<file path="src/rtl/ir_nec_pkg.sv">
// Shared definitions for the NEC infrared decoder.
//   state_e    : decoder FSM states
//   cls_e      : classification of a measured mark-to-mark interval
//   *_MIN/MAX  : inclusive interval windows, in 10 us ticks
//   CNT_SAT    : saturation value of the interval counter (timeout)
//   classify() : maps an interval count to its class
package ir_nec_pkg;

  typedef enum logic [1:0] {S_IDLE, S_SYNC, S_DATA, S_CHECK} state_e;

  typedef enum logic [2:0] {C_LEADER, C_REPEAT, C_BIT0, C_BIT1, C_OTHER} cls_e;

  localparam int          CNT_W    = 11;
  localparam logic [10:0] CNT_SAT  = 11'd2047;

  localparam logic [10:0] LEAD_MIN = 11'd1250;
  localparam logic [10:0] LEAD_MAX = 11'd1450;
  localparam logic [10:0] REP_MIN  = 11'd1050;
  localparam logic [10:0] REP_MAX  = 11'd1200;
  localparam logic [10:0] BIT0_MIN = 11'd90;
  localparam logic [10:0] BIT0_MAX = 11'd135;
  localparam logic [10:0] BIT1_MIN = 11'd190;
  localparam logic [10:0] BIT1_MAX = 11'd260;

  function automatic cls_e classify(input logic [10:0] t);
    cls_e c;
    c = C_OTHER;
    if      (t >= LEAD_MIN && t <= LEAD_MAX) c = C_LEADER;
    else if (t >= REP_MIN  && t <= REP_MAX)  c = C_REPEAT;
    else if (t >= BIT0_MIN && t <= BIT0_MAX) c = C_BIT0;
    else if (t >= BIT1_MIN && t <= BIT1_MAX) c = C_BIT1;
    return c;
  endfunction

endpackage

</file>
<file path="src/rtl/ir_interval_timer.sv">
// Measures time since the last IR mark edge in 10 us ticks.
//   clk     : clock
//   rst     : synchronous active-high reset
//   clr     : restart measurement (pos_edge); clears prescaler and counter
//   count   : ticks elapsed since last clr, saturating at CNT_SAT
//   timeout : count has saturated
module ir_interval_timer
  import ir_nec_pkg::*;
#(
  parameter int TICK_DIV = 120
) (
  input  logic             clk,
  input  logic             rst,
  input  logic             clr,
  output logic [CNT_W-1:0] count,
  output logic             timeout
);

  localparam int PW = (TICK_DIV > 1) ? $clog2(TICK_DIV) : 1;

  logic [PW-1:0]    pre_q;
  logic [CNT_W-1:0] cnt_q;
  logic             tick;

  assign tick = (pre_q == PW'(TICK_DIV - 1));

  // clr has priority, so a tick landing on the edge cycle is dropped.
  always_ff @(posedge clk) begin
    if (rst || clr) begin
      pre_q <= '0;
      cnt_q <= '0;
    end else begin
      pre_q <= tick ? '0 : pre_q + PW'(1);
      if (tick && cnt_q != CNT_SAT) cnt_q <= cnt_q + CNT_W'(1);
    end
  end

  assign count   = cnt_q;
  assign timeout = (cnt_q == CNT_SAT);

endmodule

</file>
<file path="src/rtl/ir_nec_decoder.sv">
// NEC infrared frame decoder driven by mark-start edge pulses.
//   clk      : clock (all logic on rising edge)
//   rst      : synchronous active-high reset
//   pos_edge : one-cycle pulse at the start of every IR mark burst
//   addr     : address byte of the last valid frame
//   cmd      : command byte of the last valid frame
//   valid    : one-cycle pulse, new frame decoded (addr/cmd updated same cycle)
//   rep      : one-cycle pulse, repeat code following a valid frame
//   err      : one-cycle pulse, malformed or timed-out frame
module ir_nec_decoder
  import ir_nec_pkg::*;
#(
  parameter int TICK_DIV = 120,
  parameter int CHK_ADDR = 1
) (
  input  logic       clk,
  input  logic       rst,
  input  logic       pos_edge,
  output logic [7:0] addr,
  output logic [7:0] cmd,
  output logic       valid,
  output logic       rep,
  output logic       err
);

  logic [CNT_W-1:0] ivl;
  logic             tmo;
  cls_e             cls;

  ir_interval_timer #(.TICK_DIV(TICK_DIV)) u_tmr (
    .clk     (clk),
    .rst     (rst),
    .clr     (pos_edge),
    .count   (ivl),
    .timeout (tmo)
  );

  assign cls = classify(ivl);

  state_e      state_q, state_d;
  logic [31:0] sr_q, sr_d;
  logic [4:0]  bcnt_q, bcnt_d;
  logic        have_q, have_d;
  logic [7:0]  addr_q, addr_d, cmd_q, cmd_d;
  logic        valid_q, valid_d, rep_q, rep_d, err_q, err_d;
  logic        pass;

  // Frame layout on air, LSB first: addr, ~addr, cmd, ~cmd.
  assign pass = (sr_q[23:16] == ~sr_q[31:24]) &&
                ((CHK_ADDR == 0) || (sr_q[7:0] == ~sr_q[15:8]));

  always_comb begin
    state_d = state_q;
    sr_d    = sr_q;
    bcnt_d  = bcnt_q;
    have_d  = have_q;
    addr_d  = addr_q;
    cmd_d   = cmd_q;
    valid_d = 1'b0;
    rep_d   = 1'b0;
    err_d   = 1'b0;
    case (state_q)
      S_IDLE: if (pos_edge) state_d = S_SYNC;
      S_SYNC: begin
        // Unrecognised intervals simply re-arm on the new edge.
        if (pos_edge) begin
          if (cls == C_LEADER) begin
            state_d = S_DATA;
            bcnt_d  = '0;
          end else if (cls == C_REPEAT) begin
            rep_d = have_q;
          end
        end else if (tmo) begin
          state_d = S_IDLE;
        end
      end
      S_DATA: begin
        if (pos_edge) begin
          if (cls == C_BIT0 || cls == C_BIT1) begin
            sr_d   = {cls == C_BIT1, sr_q[31:1]};
            bcnt_d = bcnt_q + 5'd1;
            if (bcnt_q == 5'd31) state_d = S_CHECK;
          end else begin
            err_d   = 1'b1;
            have_d  = 1'b0;
            state_d = S_SYNC;
          end
        end else if (tmo) begin
          err_d   = 1'b1;
          have_d  = 1'b0;
          state_d = S_IDLE;
        end
      end
      S_CHECK: begin
        // An edge here only restarts the timer; SYNC is next either way.
        if (pass) begin
          addr_d  = sr_q[7:0];
          cmd_d   = sr_q[23:16];
          valid_d = 1'b1;
          have_d  = 1'b1;
        end else begin
          err_d  = 1'b1;
          have_d = 1'b0;
        end
        state_d = S_SYNC;
      end
      default: state_d = S_IDLE;
    endcase
  end

  always_ff @(posedge clk) begin
    if (rst) begin
      state_q <= S_IDLE;
      sr_q    <= '0;
      bcnt_q  <= '0;
      have_q  <= 1'b0;
      addr_q  <= '0;
      cmd_q   <= '0;
      valid_q <= 1'b0;
      rep_q   <= 1'b0;
      err_q   <= 1'b0;
    end else begin
      state_q <= state_d;
      sr_q    <= sr_d;
      bcnt_q  <= bcnt_d;
      have_q  <= have_d;
      addr_q  <= addr_d;
      cmd_q   <= cmd_d;
      valid_q <= valid_d;
      rep_q   <= rep_d;
      err_q   <= err_d;
    end
  end

  assign addr  = addr_q;
  assign cmd   = cmd_q;
  assign valid = valid_q;
  assign rep   = rep_q;
  assign err   = err_q;

endmodule

</file>
<file path="config.mk">
export PLATFORM = asap7
export DESIGN_NAME = ir_nec_decoder
export DESIGN_NICKNAME = d
export VERILOG_FILES = /design/src/rtl/ir_nec_pkg.sv /design/src/rtl/ir_interval_timer.sv /design/src/rtl/ir_nec_decoder.sv
export SDC_FILE = /design/constraint.sdc
export NUM_CORES = 1
export LEC_CHECK = 0
export BUFFER_PORTS_ARGS = -buffer_cell BUFx3_ASAP7_75t_R
export CAP_MARGIN = 5
export CORE_MARGIN = 2.5
export CORE_UTILIZATION = 35
export CORNER = TC
export CTS_BUF_LIST = BUFx2_ASAP7_75t_R
export DETAILED_ROUTE_END_ITERATION = 10
export GPL_ROUTABILITY_DRIVEN = 1
export MAX_ROUTING_LAYER = M5
export SLEW_MARGIN = 10
export SYNTH_ARGS = -nofsm -noshare
export SYNTH_HDL_FRONTEND = slang
export SYNTH_SLANG_ARGS = --single-unit
</file>
<file path="constraint.sdc">
# times in ps, capacitances in fF
create_clock -name clk -period 400 [get_ports clk]
set_input_delay 40 -clock clk [delete_from_list [all_inputs] [get_ports clk]]
set_output_delay 40 -clock clk [all_outputs]
set_load 2 [all_outputs]
</file>
After elaboration in Yosys (flattened, before gate mapping)
Index checks and enable logic that the tools add are counted.
{"block": "classes", "n_bitwise": 6, "n_lt_le_gt_ge": 8, "add_sub_neg": 3, "n_mux": 27, "n_reduce_logical": 20, "eq_ne": 21}
{"operator": "$ge A11 B11 Y1 const B", "count": 2}
{"operator": "$le A11 B11 Y1 const B", "count": 2}
{"operator": "$mux W5", "count": 4}
{"operator": "$eq A8 B8 Y1", "count": 2}
{"operator": "$not A8 Y8", "count": 2}
{"operator": "$mux W2", "count": 7}
{"operator": "$mux W3", "count": 4}
{"operator": "$add A11 B1 Y11 const B", "count": 1}
{"operator": "$eq A11 B11 Y1 const B", "count": 1}
{"operator": "$ge A11 B7 Y1 const B", "count": 1}
{"operator": "$ge A11 B8 Y1 const B", "count": 1}
{"operator": "$le A11 B8 Y1 const B", "count": 1}
{"operator": "$le A11 B9 Y1 const B", "count": 1}
{"operator": "$ne A11 B11 Y1 const B", "count": 1}
{"operator": "$ne A2 B2 Y1 const B", "count": 5}
{"operator": "$pmux W5 S2", "count": 1}
{"operator": "$ne A3 B3 Y1 const B", "count": 3}
{"operator": "$reduce_and A3 Y1", "count": 3}
{"operator": "$mux W1", "count": 8}
{"operator": "$pmux W2 S4", "count": 1}
{"operator": "$add A7 B1 Y7 const B", "count": 1}
{"operator": "$eq A7 B7 Y1 const B", "count": 1}
{"operator": "$eq A3 B2 Y1 const B", "count": 2}
{"operator": "$logic_and A1 B1 Y1", "count": 6}
{"operator": "other kinds (16)", "count": 24}
{"block": "totals", "out_inout_bits": 19, "inputBits": 3, "regBits": 77}

Longest topological paths before layout
Gate-level depths: netlist of the first run.
{"block": "depth", "depth_word": 11, "ltp_mapped": 8, "ltp_nobuf": 6}

By module
Synthesis of the first run repeated with hierarchy kept, for this count alone.
{"block": "unflattened", "hier_cells": 428, "hier_area_um2": 56.352}
{"mod": "ir_nec_decoder", "cells_each": 330, "area_each_um2": 43.113, "instances": 1}
{"mod": "ir_interval_timer", "cells_each": 98, "area_each_um2": 13.239, "instances": 1}

Least setup slack after synthesis of the first run
OpenSTA, ideal clock, no wires.
{"block": "synth_path", "path_type": "register -> register", "from": "reg sr_q[2]", "to": "reg cmd_q[3] (netlist: cmd[3])", "t_required_ps": 379.9, "path_stages_with_launch": 9, "setup_time_ps": 20.1, "path_slack_ps": 72.9, "arrival_ps": 307.0, "path_cell_list": "DFFHQNx1 INVx1 AO22x1 OR5x1 OR5x1 BUFx2 BUFx2 NAND2x1 OA211x2"}
{"block": "synth_via", "elab_chain_cells": 3}
{"item": "start: declaration", "line_no": "ir_nec_decoder.sv:41", "text": "logic [31:0] sr_q, sr_d;"}
{"item": "start signal: assignment", "line_no": "ir_nec_decoder.sv:124", "text": "sr_q <= sr_d;"}
{"item": "$eq A8 B8 Y1", "line_no": "ir_nec_decoder.sv:50", "text": "((CHK_ADDR == 0) || (sr_q[7:0] == ~sr_q[15:8]));"}
{"item": "$logic_and A1 B1 Y1", "line_no": "ir_nec_decoder.sv:49", "text": "assign pass = (sr_q[23:16] == ~sr_q[31:24]) &&"}
{"item": "$reduce_and A2 Y1 (no line)"}
{"item": "end signal: assignment", "line_no": "ir_nec_decoder.sv:128", "text": "cmd_q <= cmd_d;"}
{"item": "end: declaration", "line_no": "ir_nec_decoder.sv:44", "text": "logic [7:0] addr_q, addr_d, cmd_q, cmd_d;"}
No other way between the ends.
A chain may end at the register's enable or synchronous reset.

Worst setup path after layout of the first run
{"block": "layout_path", "from": "reg u_tmr.cnt_q[4] (netlist: u_tmr.count[4])", "to": "reg sr_q[17]"}
{"block": "layout_via", "elab_chain_cells": 9, "elab_cells_between_ends": 20, "cone_classes": "order compare: 8; eq/ne: 2; mux: 4; reduce/logical: 6"}
{"item": "start: declaration", "line_no": "ir_interval_timer.sv:22", "text": "logic [CNT_W-1:0] cnt_q;"}
{"item": "start signal: assignment", "line_no": "ir_interval_timer.sv:34", "text": "if (tick && cnt_q != CNT_SAT) cnt_q <= cnt_q + CNT_W'(1);"}
{"item": "$ge A11 B8 Y1 or $le A11 B9 Y1 (tied branches)", "line_no": "ir_nec_pkg.sv:31", "text": "else if (t >= BIT1_MIN && t <= BIT1_MAX) c = C_BIT1;"}
{"item": "$logic_and A1 B1 Y1", "line_no": "ir_nec_pkg.sv:31"}
{"item": "$mux W3", "line_no": "ir_nec_pkg.sv:31"}
{"item": "$mux W3", "line_no": "ir_nec_pkg.sv:30", "text": "else if (t >= BIT0_MIN && t <= BIT0_MAX) c = C_BIT0;"}
{"item": "$mux W3", "line_no": "ir_nec_pkg.sv:29", "text": "else if (t >= REP_MIN && t <= REP_MAX) c = C_REPEAT;"}
{"item": "$mux W3 (*)", "line_no": "ir_nec_pkg.sv:28", "text": "if (t >= LEAD_MIN && t <= LEAD_MAX) c = C_LEADER;"}
{"item": "$eq A3 B2 Y1", "line_no": "ir_nec_decoder.sv:79", "text": "if (cls == C_BIT0 || cls == C_BIT1) begin"}
{"item": "$logic_or A1 B1 Y1 (*)", "line_no": "ir_nec_decoder.sv:79"}
{"item": "$reduce_and A3 Y1 (no line) (*)"}
Mark *: on every way between the ends. The rest lies on a longest branch, timed or not.

==> results of run 1 <==
==> sequential cells by signal (all words and copies together), names as in the netlist <==
name         flops
cmd              8
state_q          2
u_tmr.pre_q      7
valid            1
rep              1
have_q           1
sr_q            32
u_tmr.count     11
addr             8
err              1
bcnt_q           5
==> cell families after synthesis <==
family / Yosys count / share of synthesized area [%]
simple gates: 151 / 25.5
buf+inv: 91 / 9.15
compound gates: 89 / 18.9
flops: 77 / 40.6
xor+xnor: 20 / 5.80
==> critical path: stages, from the launching register on <==
cell and delay, ps:
DFFHQNx1 75, OR4x1 57, OA211x2 40, OR3x1 35, AO21x2 37, BUFx3 44, NAND2x1 21, OA211x2 29
==> synthesized netlist by cell type (2+ instances only) <==
master    count  area, um^2
AND2x2       14        1.22
AND3x1       17        1.49
AND4x1        6       0.612
AO21x1        6       0.525
AO22x1        2       0.262
AO32x1        4       0.467
AOI21x1       4       0.467
BUFx2        20        1.46
BUFx3         2       0.175
BUFx6f        4       0.583
DFFHQNx1     77        22.5
INVx1        65        2.84
NAND2x1      55        4.81
NOR2x1       10       0.875
NOR3x1        4       0.642
OA211x2      56        6.53
OA21x2        5       0.510
OAI21x1       6       0.700
OR2x2         8       0.700
OR3x1        15        1.31
OR4x1        12        1.22
OR5x1         9        1.05
XNOR2x2      16        2.57
XOR2x2        4       0.642
==> area by class of cell <==
type / instances / area, um^2 / share of cell area [%]
sequential: 77 / 22.5 / 37.5
tap: 90 / 2.62 / 4.38
clock inverter: 6 / 0.394 / 0.657
timing repair buffer: 35 / 3.09 / 5.16
inverter: 65 / 2.84 / 4.75
clock buffer: 10 / 0.729 / 1.22
multi-input combinational: 260 / 27.8 / 46.3
==> final timing paths <==
kind	from	endpoint	slack (ps)	cells after the start
setup / recovery	u_tmr.count[4]$_SDFFE_PP0P_	sr_q[17]$_SDFFE_PP0P_	37	7
setup reg to reg	u_tmr.count[4]$_SDFFE_PP0P_	sr_q[17]$_SDFFE_PP0P_	37	7
hold / removal	rst	have_q$_SDFFE_PP0P_	10	4
hold reg to reg	u_tmr.pre_q[4]$_SDFF_PP0_	u_tmr.pre_q[4]$_SDFF_PP0_	65	2
==> stage by stage <==
stage / hold slack [ps] / instance area [um^2] / power [uW] / utilization [%]
floorplan: 34.7 / 55.3 / 246 / -
global placement: 56.7 / 58.6 / 247 / 38.5
detailed placement: 57.1 / 58.6 / 247 / 38.5
CTS: 7.66 / 59.9 / 349 / 39.3
global route: 5.69 / 59.9 / 357 / 39.3
finish: 10.4 / 59.9 / 347 / 39.3
==> where the power goes <==
group	leakage (uW)	internal, uW	switching (uW)
clock network	0.00107	30.0	79.9
registers	0.0169	227	1.66
logic	0.0413	3.13	5.55
total	0.0592	260	87.1
==> routing by layer <==
metal  routed length, um  up-vias  global-route usage (%)  part of all wire [%]
M7                     0        -                       -                     0
M6                     0        0                       -                     0
M5                    25        0                    1.41                   2.7
M4                    43       25                    1.10                   4.6
M3                   436      108                    7.38                    47
M2                   430     1961                    8.76                    46
M1                     -     1499                       -                     -
==> summary.md, run 1 <==
| Metric | Value |
|---|---|
| Status | `finished clean` |
| Yosys reg bits | `between 70 and 80` |
| Core region area | `roughly 150 um^2` |
| Die H | `between 15 and 20 um` |
| Worst Path Required | `around 450 ps` |
| WP data arrival | `just over 400 ps` |
| Drt initial violations | `92` |
| Die width | `between 15 and 20 um` |
| IO Pins | `22` |
| Vias in the first global route | `3344` |
| Dpl hpwl | `about 690 um` |
| CP max FO | `27` |
| Final min period | `363 ps` |
| Placed Cells | `525` |
| Max Cap Violations | `0` |
| First-pass GRT wire length | `1550 um` |
| Share of cells above drive strength 1 | `about 35%` |
| H-tree depth | `3` |
| Fin crit share | `roughly nine tenths` |
| Number of buffers created by CTS | `9` |
| DRC | `0` |
| Synth Warn # | `1` |
| ANT cells | `0` |
| Hold Fails Final Rpt | `0` |
| Peak supply drop | `around 1.4 mV` |
| Nets | `451` |
| WS Path Type | `reg -> reg` |
| PwrDens | `between 5000 and 6000 nW/um^2` |
| Final setup fails | `0` |
| PortBufs | `21` |
| DR WL/cell | `roughly 1.7 um` |
| Layout area overhead | `8.36%` |
| Skew final | `around 8.3 ps` |
| Slew Viols, Final | `0` |
| Pin count of the biggest net entering global routing | `39` |
| FP Rows | `45` |
| Lkg Pwr | `0.0592 uW` |
| Die ar. | `approximately 310 um^2` |
| Syn avg cell area | `around 0.13 um^2` |
| Fillers | `about 740` |
| All-Layer GR Usage | `around 5%` |
| Most frequent cells in the layout | `77 x DFFHQNx1, 65 x INVx1, 56 x OA211x2, 55 x NAND2x1, 32 x BUFx3` |
| Syn Std Cell Area | `55.3 um^2` |
| Final Non-Filler Cells | `between 500 and 600` |
| Gpl congestion | `0.551` |
| Post-CTS setup buffer count | `0` |
| Max Root-Sink Buffers | `2` |
| Type of origin of the critical path | `flop` |
| Post-DRT Antenna Nets | `0` |
| Hold Buf Count CTS | `2` |
| Synthesized Nets | `roughly 430` |
| Setup TNS | `0 ps` |
| Vias/cell | `6.62` |
| HP Class | `in -> reg` |
| Most common cell after layout, fill and taps aside | `DFFHQNx1` |
| Sequential-to-total area share from yosys stat | `40.6%` |
| Pre-CTS WS | `46.8 ps` |
| Post_cts resized | `0` |
| Vias | `3593` |
| Initial core utilization | `36.3%` |
| RSZ-0062 raised after global routing | `no` |
| Clock Pin Slew Worst Setup and Hold Paths | `about 39 ps` |
| Pre-Repair DR Iteration Count | `4` |
| Post-Route WL | `just over 900 um` |
| Worst-Margin Slew | `about 210 ps` |
| Worst skew pair latency | `69 ps` |
| Max frequency | `around 2800 MHz` |
| Congestion Overflow GR | `0` |
| Slew HR | `between 30% and 40%` |
| CTS tree | `done` |
| Mapped Cells | `428` |
| Dominant synthesized flop cell | `DFFHQNx1` |
| CTS Root Buffer Type | `BUFx2` |
| CP Capture Type | `flop` |
| FFs w/ async S/R, synth | `0%` |
| Num Clock Sinks | `between 70 and 80` |
| Final worst slack | `between 30 and 40 ps` |
| Yosys cell types | `31` |
No activity file was read; power rests on OpenSTA's default activity.
==> run 2, diff against run 1 <==
--- a/config.mk
+++ b/config.mk
@@ -8,11 +8,12 @@
 export BUFFER_PORTS_ARGS = -buffer_cell BUFx3_ASAP7_75t_R
 export CAP_MARGIN = 5
 export CORE_MARGIN = 2.5
-export CORE_UTILIZATION = 35
+export CORE_UTILIZATION = 45
 export CORNER = TC
 export CTS_BUF_LIST = BUFx2_ASAP7_75t_R
 export DETAILED_ROUTE_END_ITERATION = 10
 export GPL_ROUTABILITY_DRIVEN = 1
+export GPL_TIMING_DRIVEN = 0
 export MAX_ROUTING_LAYER = M5
 export SLEW_MARGIN = 10
 export SYNTH_ARGS = -nofsm -noshare
==> run 2 against run 1 <==
Against the previous run:
- die area shrank 16%
- design area rose by 1.4%
- global-route usage up 1.5 points
- clock skew down 2.6 ps
- cell count rose by 0.74%
- sequential share of layout area decreased by 0.52 points
- non-clock buffer count is 14 higher
- hold slack improved by 0.80 ps
==> summary.md, run 2 (same netlist as run 1, synthesis figures left out) <==
| Metric | Value |
|---|---|
| GR Util M2 | `10.9% (was 8.76%)` |
| Net Sw Frac | `25.3% (was 25.1%)` |
| Setup TNS | `0 ps (unchanged)` |
| Worst hold start | `pos_edge (was rst)` |
| WS Path Type | `reg -> reg (unchanged)` |
| Most frequent cells in the layout | `77 x DFFHQNx1, 65 x INVx1, 56 x OA211x2, 55 x NAND2x1, 33 x BUFx2 (was 77 x DFFHQNx1, 65 x INVx1, 56 x OA211x2, 55 x NAND2x1, 32 x BUFx3)` |
| Max Root-Sink Buffers | `2 (unchanged)` |
| Number of buffers created by CTS | `9 (unchanged)` |
| Worst skew pair latency | `67 ps (was 69 ps)` |
| All-Layer GR Usage | `6.45% (was 4.99%)` |
| Max Cap Violations | `0 (unchanged)` |
| FP Rows | `40 (was 45)` |
| M4 capacity usage during global routing | `1.24% (was 1.10%)` |
| Status | `finished clean (unchanged)` |
| Hold EP | `u_tmr.count[1]$_SDFFE_PP0P_ (was have_q$_SDFFE_PP0P_)` |
| Slew HR | `80.8% (was 34.1%)` |
| Reg-to-reg endpoint | `addr[4]$_SDFFE_PP0P_ (was sr_q[17]$_SDFFE_PP0P_)` |
| Die ar. | `259 um^2 (was 309 um^2)` |
| Slew Viols, Final | `0 (unchanged)` |
| CTS tree | `done (unchanged)` |
| Post-DRT Antenna Nets | `0 (unchanged)` |
| ANT cells | `0 (unchanged)` |
| CP max FO | `10 (was 27)` |
| Post-Route WL | `1040 um (was 935 um)` |
| Share of cells above drive strength 1 | `36.6% (was 34.7%)` |
| Gpl congestion | `0.590 (was 0.551)` |
| Routing usage on M3 | `9.96% (was 7.38%)` |
| Die width | `16.1 um (was 17.6 um)` |
| Lkg Pwr | `0.0610 uW (was 0.0592 uW)` |
| Drt initial violations | `124 (was 92)` |
| First-pass GRT wire length | `1670 um (was 1550 um)` |
| Dpl hpwl | `759 um (was 693 um)` |
| Pin count of the biggest net entering global routing | `13 (was 39)` |
| Fin crit share | `90.4% (was 90.7%)` |
| Congestion Overflow GR | `0 (unchanged)` |
| Clock Pin Slew Worst Setup and Hold Paths | `39 ps (about the same)` |
| Final min period | `361 ps (was 363 ps)` |
| Final worst slack | `38.5 ps (was 37.1 ps)` |
| Nets | `465 (was 451)` |
| Num Clock Sinks | `77 (unchanged)` |
| Pre-CTS WS | `41.8 ps (was 46.8 ps)` |
| WHS | `11.2 ps (was 10.4 ps)` |
| Type of origin of the critical path | `flop (unchanged)` |
| Peak supply drop | `3.22 mV (was 1.35 mV)` |
| Max reg flops | `32 (unchanged)` |
| NetSw | `88.8 uW (was 87.1 uW)` |
| Post_cts resized | `0 (unchanged)` |
| Vias in the first global route | `3409 (was 3344)` |
| Die H | `16.1 um (was 17.6 um)` |
| Worst-Margin Slew | `61.3 ps (was 211 ps)` |
| CP Capture Type | `flop (unchanged)` |
| Most common cell after layout, fill and taps aside | `DFFHQNx1 (unchanged)` |
| DRC | `0 (unchanged)` |
| Initial core utilization | `46.5% (was 36.3%)` |
| Hold Fails Final Rpt | `0 (unchanged)` |
| Vias | `3690 (was 3593)` |
| PwrDens | `5780 nW/um^2 (was 5790 nW/um^2)` |
| HP Class | `in -> reg (unchanged)` |
| Flop pwr share | `64.8% (was 65.8%)` |
| Path depth of the worst reg2reg path | `8 (was 7)` |
| Core region area | `119 um^2 (was 152 um^2)` |
| Skew final | `5.76 ps (was 8.34 ps)` |
| R2r setup slk | `39 ps (was 37 ps)` |
| WP data arrival | `418 ps (was 415 ps)` |
| Clock power frac | `32.1% (was 31.7%)` |
| RSZ-0062 raised after global routing | `no (unchanged)` |
| Max frequency | `2770 MHz (was 2760 MHz)` |
| Busiest grt layer | `M2 (unchanged)` |
| Reg-to-reg startpoint | `sr_q[2]$_SDFFE_PP0P_ (was u_tmr.count[4]$_SDFFE_PP0P_)` |
| Depth of the worst hold-timing path | `3 (was 4)` |
| PortBufs | `21 (unchanged)` |
| Layout area overhead | `9.89% (was 8.36%)` |
| Int Power | `262 uW (was 260 uW)` |
| Pre-Repair DR Iteration Count | `4 (unchanged)` |
| Comb power frac | `3.2% (was 2.5%)` |
| CTS Root Buffer Type | `BUFx2 (unchanged)` |
| DR WL/cell | `1.91 um (was 1.72 um)` |
| Biggest register | `sr_q (unchanged)` |
| IO Pins | `22 (unchanged)` |
| Worst Path Required | `456 ps (was 452 ps)` |
| Vias/cell | `6.75 (was 6.62)` |
| H-tree depth | `3 (unchanged)` |
| Final setup fails | `0 (unchanged)` |
run 2: cell count changes in the layout (fill, tap and decap cells not counted), sizes merged:
cell	change
BUF	+15
INV	-1
run 2: worst max path at each step:
stage | start | to | depth (start not counted)
floorplan | sr_q[2]$_SDFFE_PP0P_ | cmd[3]$_SDFFE_PP0P_ | 8
global route | sr_q[2]$_SDFFE_PP0P_ | addr[1]$_SDFFE_PP0P_ | 8
detailed placement | sr_q[2]$_SDFFE_PP0P_ | addr[4]$_SDFFE_PP0P_ | 8
CTS | sr_q[2]$_SDFFE_PP0P_ | addr[2]$_SDFFE_PP0P_ | 8
global placement | sr_q[2]$_SDFFE_PP0P_ | addr[0]$_SDFFE_PP0P_ | 8
finish | sr_q[2]$_SDFFE_PP0P_ | addr[4]$_SDFFE_PP0P_ | 8
run 2: power by group through the flow:
stage	sequential [uW]	combinational, uW	clock (uW)
2_1_floorplan	238	8.26	0
3_3_place_gp	238	10.9	0
3_5_place_dp	238	10.9	0
4_1_cts	227	11.2	114
5_1_grt	227	11.8	122
6_report	227	11.2	113
run 2: layer usage:
| layer | routed length, um | up-vias |
|---|---|---|
| M1 | - | 1527 |
| M2 | 444 | 1989 |
| M3 | 518 | 145 |
| M4 | 52 | 29 |
| M5 | 28 | 0 |
| M6 | 0 | 0 |
| M7 | 0 | - |
run 2: area by class of cell:
class                   count  area, um^2
plain buffers              26        2.22
clock buffers              11       0.802
clock inverters             5       0.350
fillers                   654        58.2
inverters                  65        2.84
multi-input cells         260        27.8
flip-flops and latches     77        22.5
well taps                  80        2.33
repair buffers             23        1.98
run 2: through the flow:
step	total power, uW	util, %	cells	instance area, um^2
finish	351	51.1	547	60.7
global placement	249	50.0	529	59.4
floorplan	246	-	428	55.3
detailed placement	249	50.0	529	59.4
CTS	353	51.1	547	60.7
global route	361	51.1	547	60.7
run 2: worst max-delay path, cell delays in order, from the launching register on:
cell	delay [ps]
DFFHQNx1	75
INVx1	23
AO22x1	30
OR5x1	51
OR5x1	51
BUFx2	30
BUFx2	42
NAND2x1	17
OA211x2	28
run 2: timing repair:
action / in CTS / in global routing
hold buffers: 2 / 0
endpoints found under the hold margin: 3 / 0
setup buffers: 0 / 0
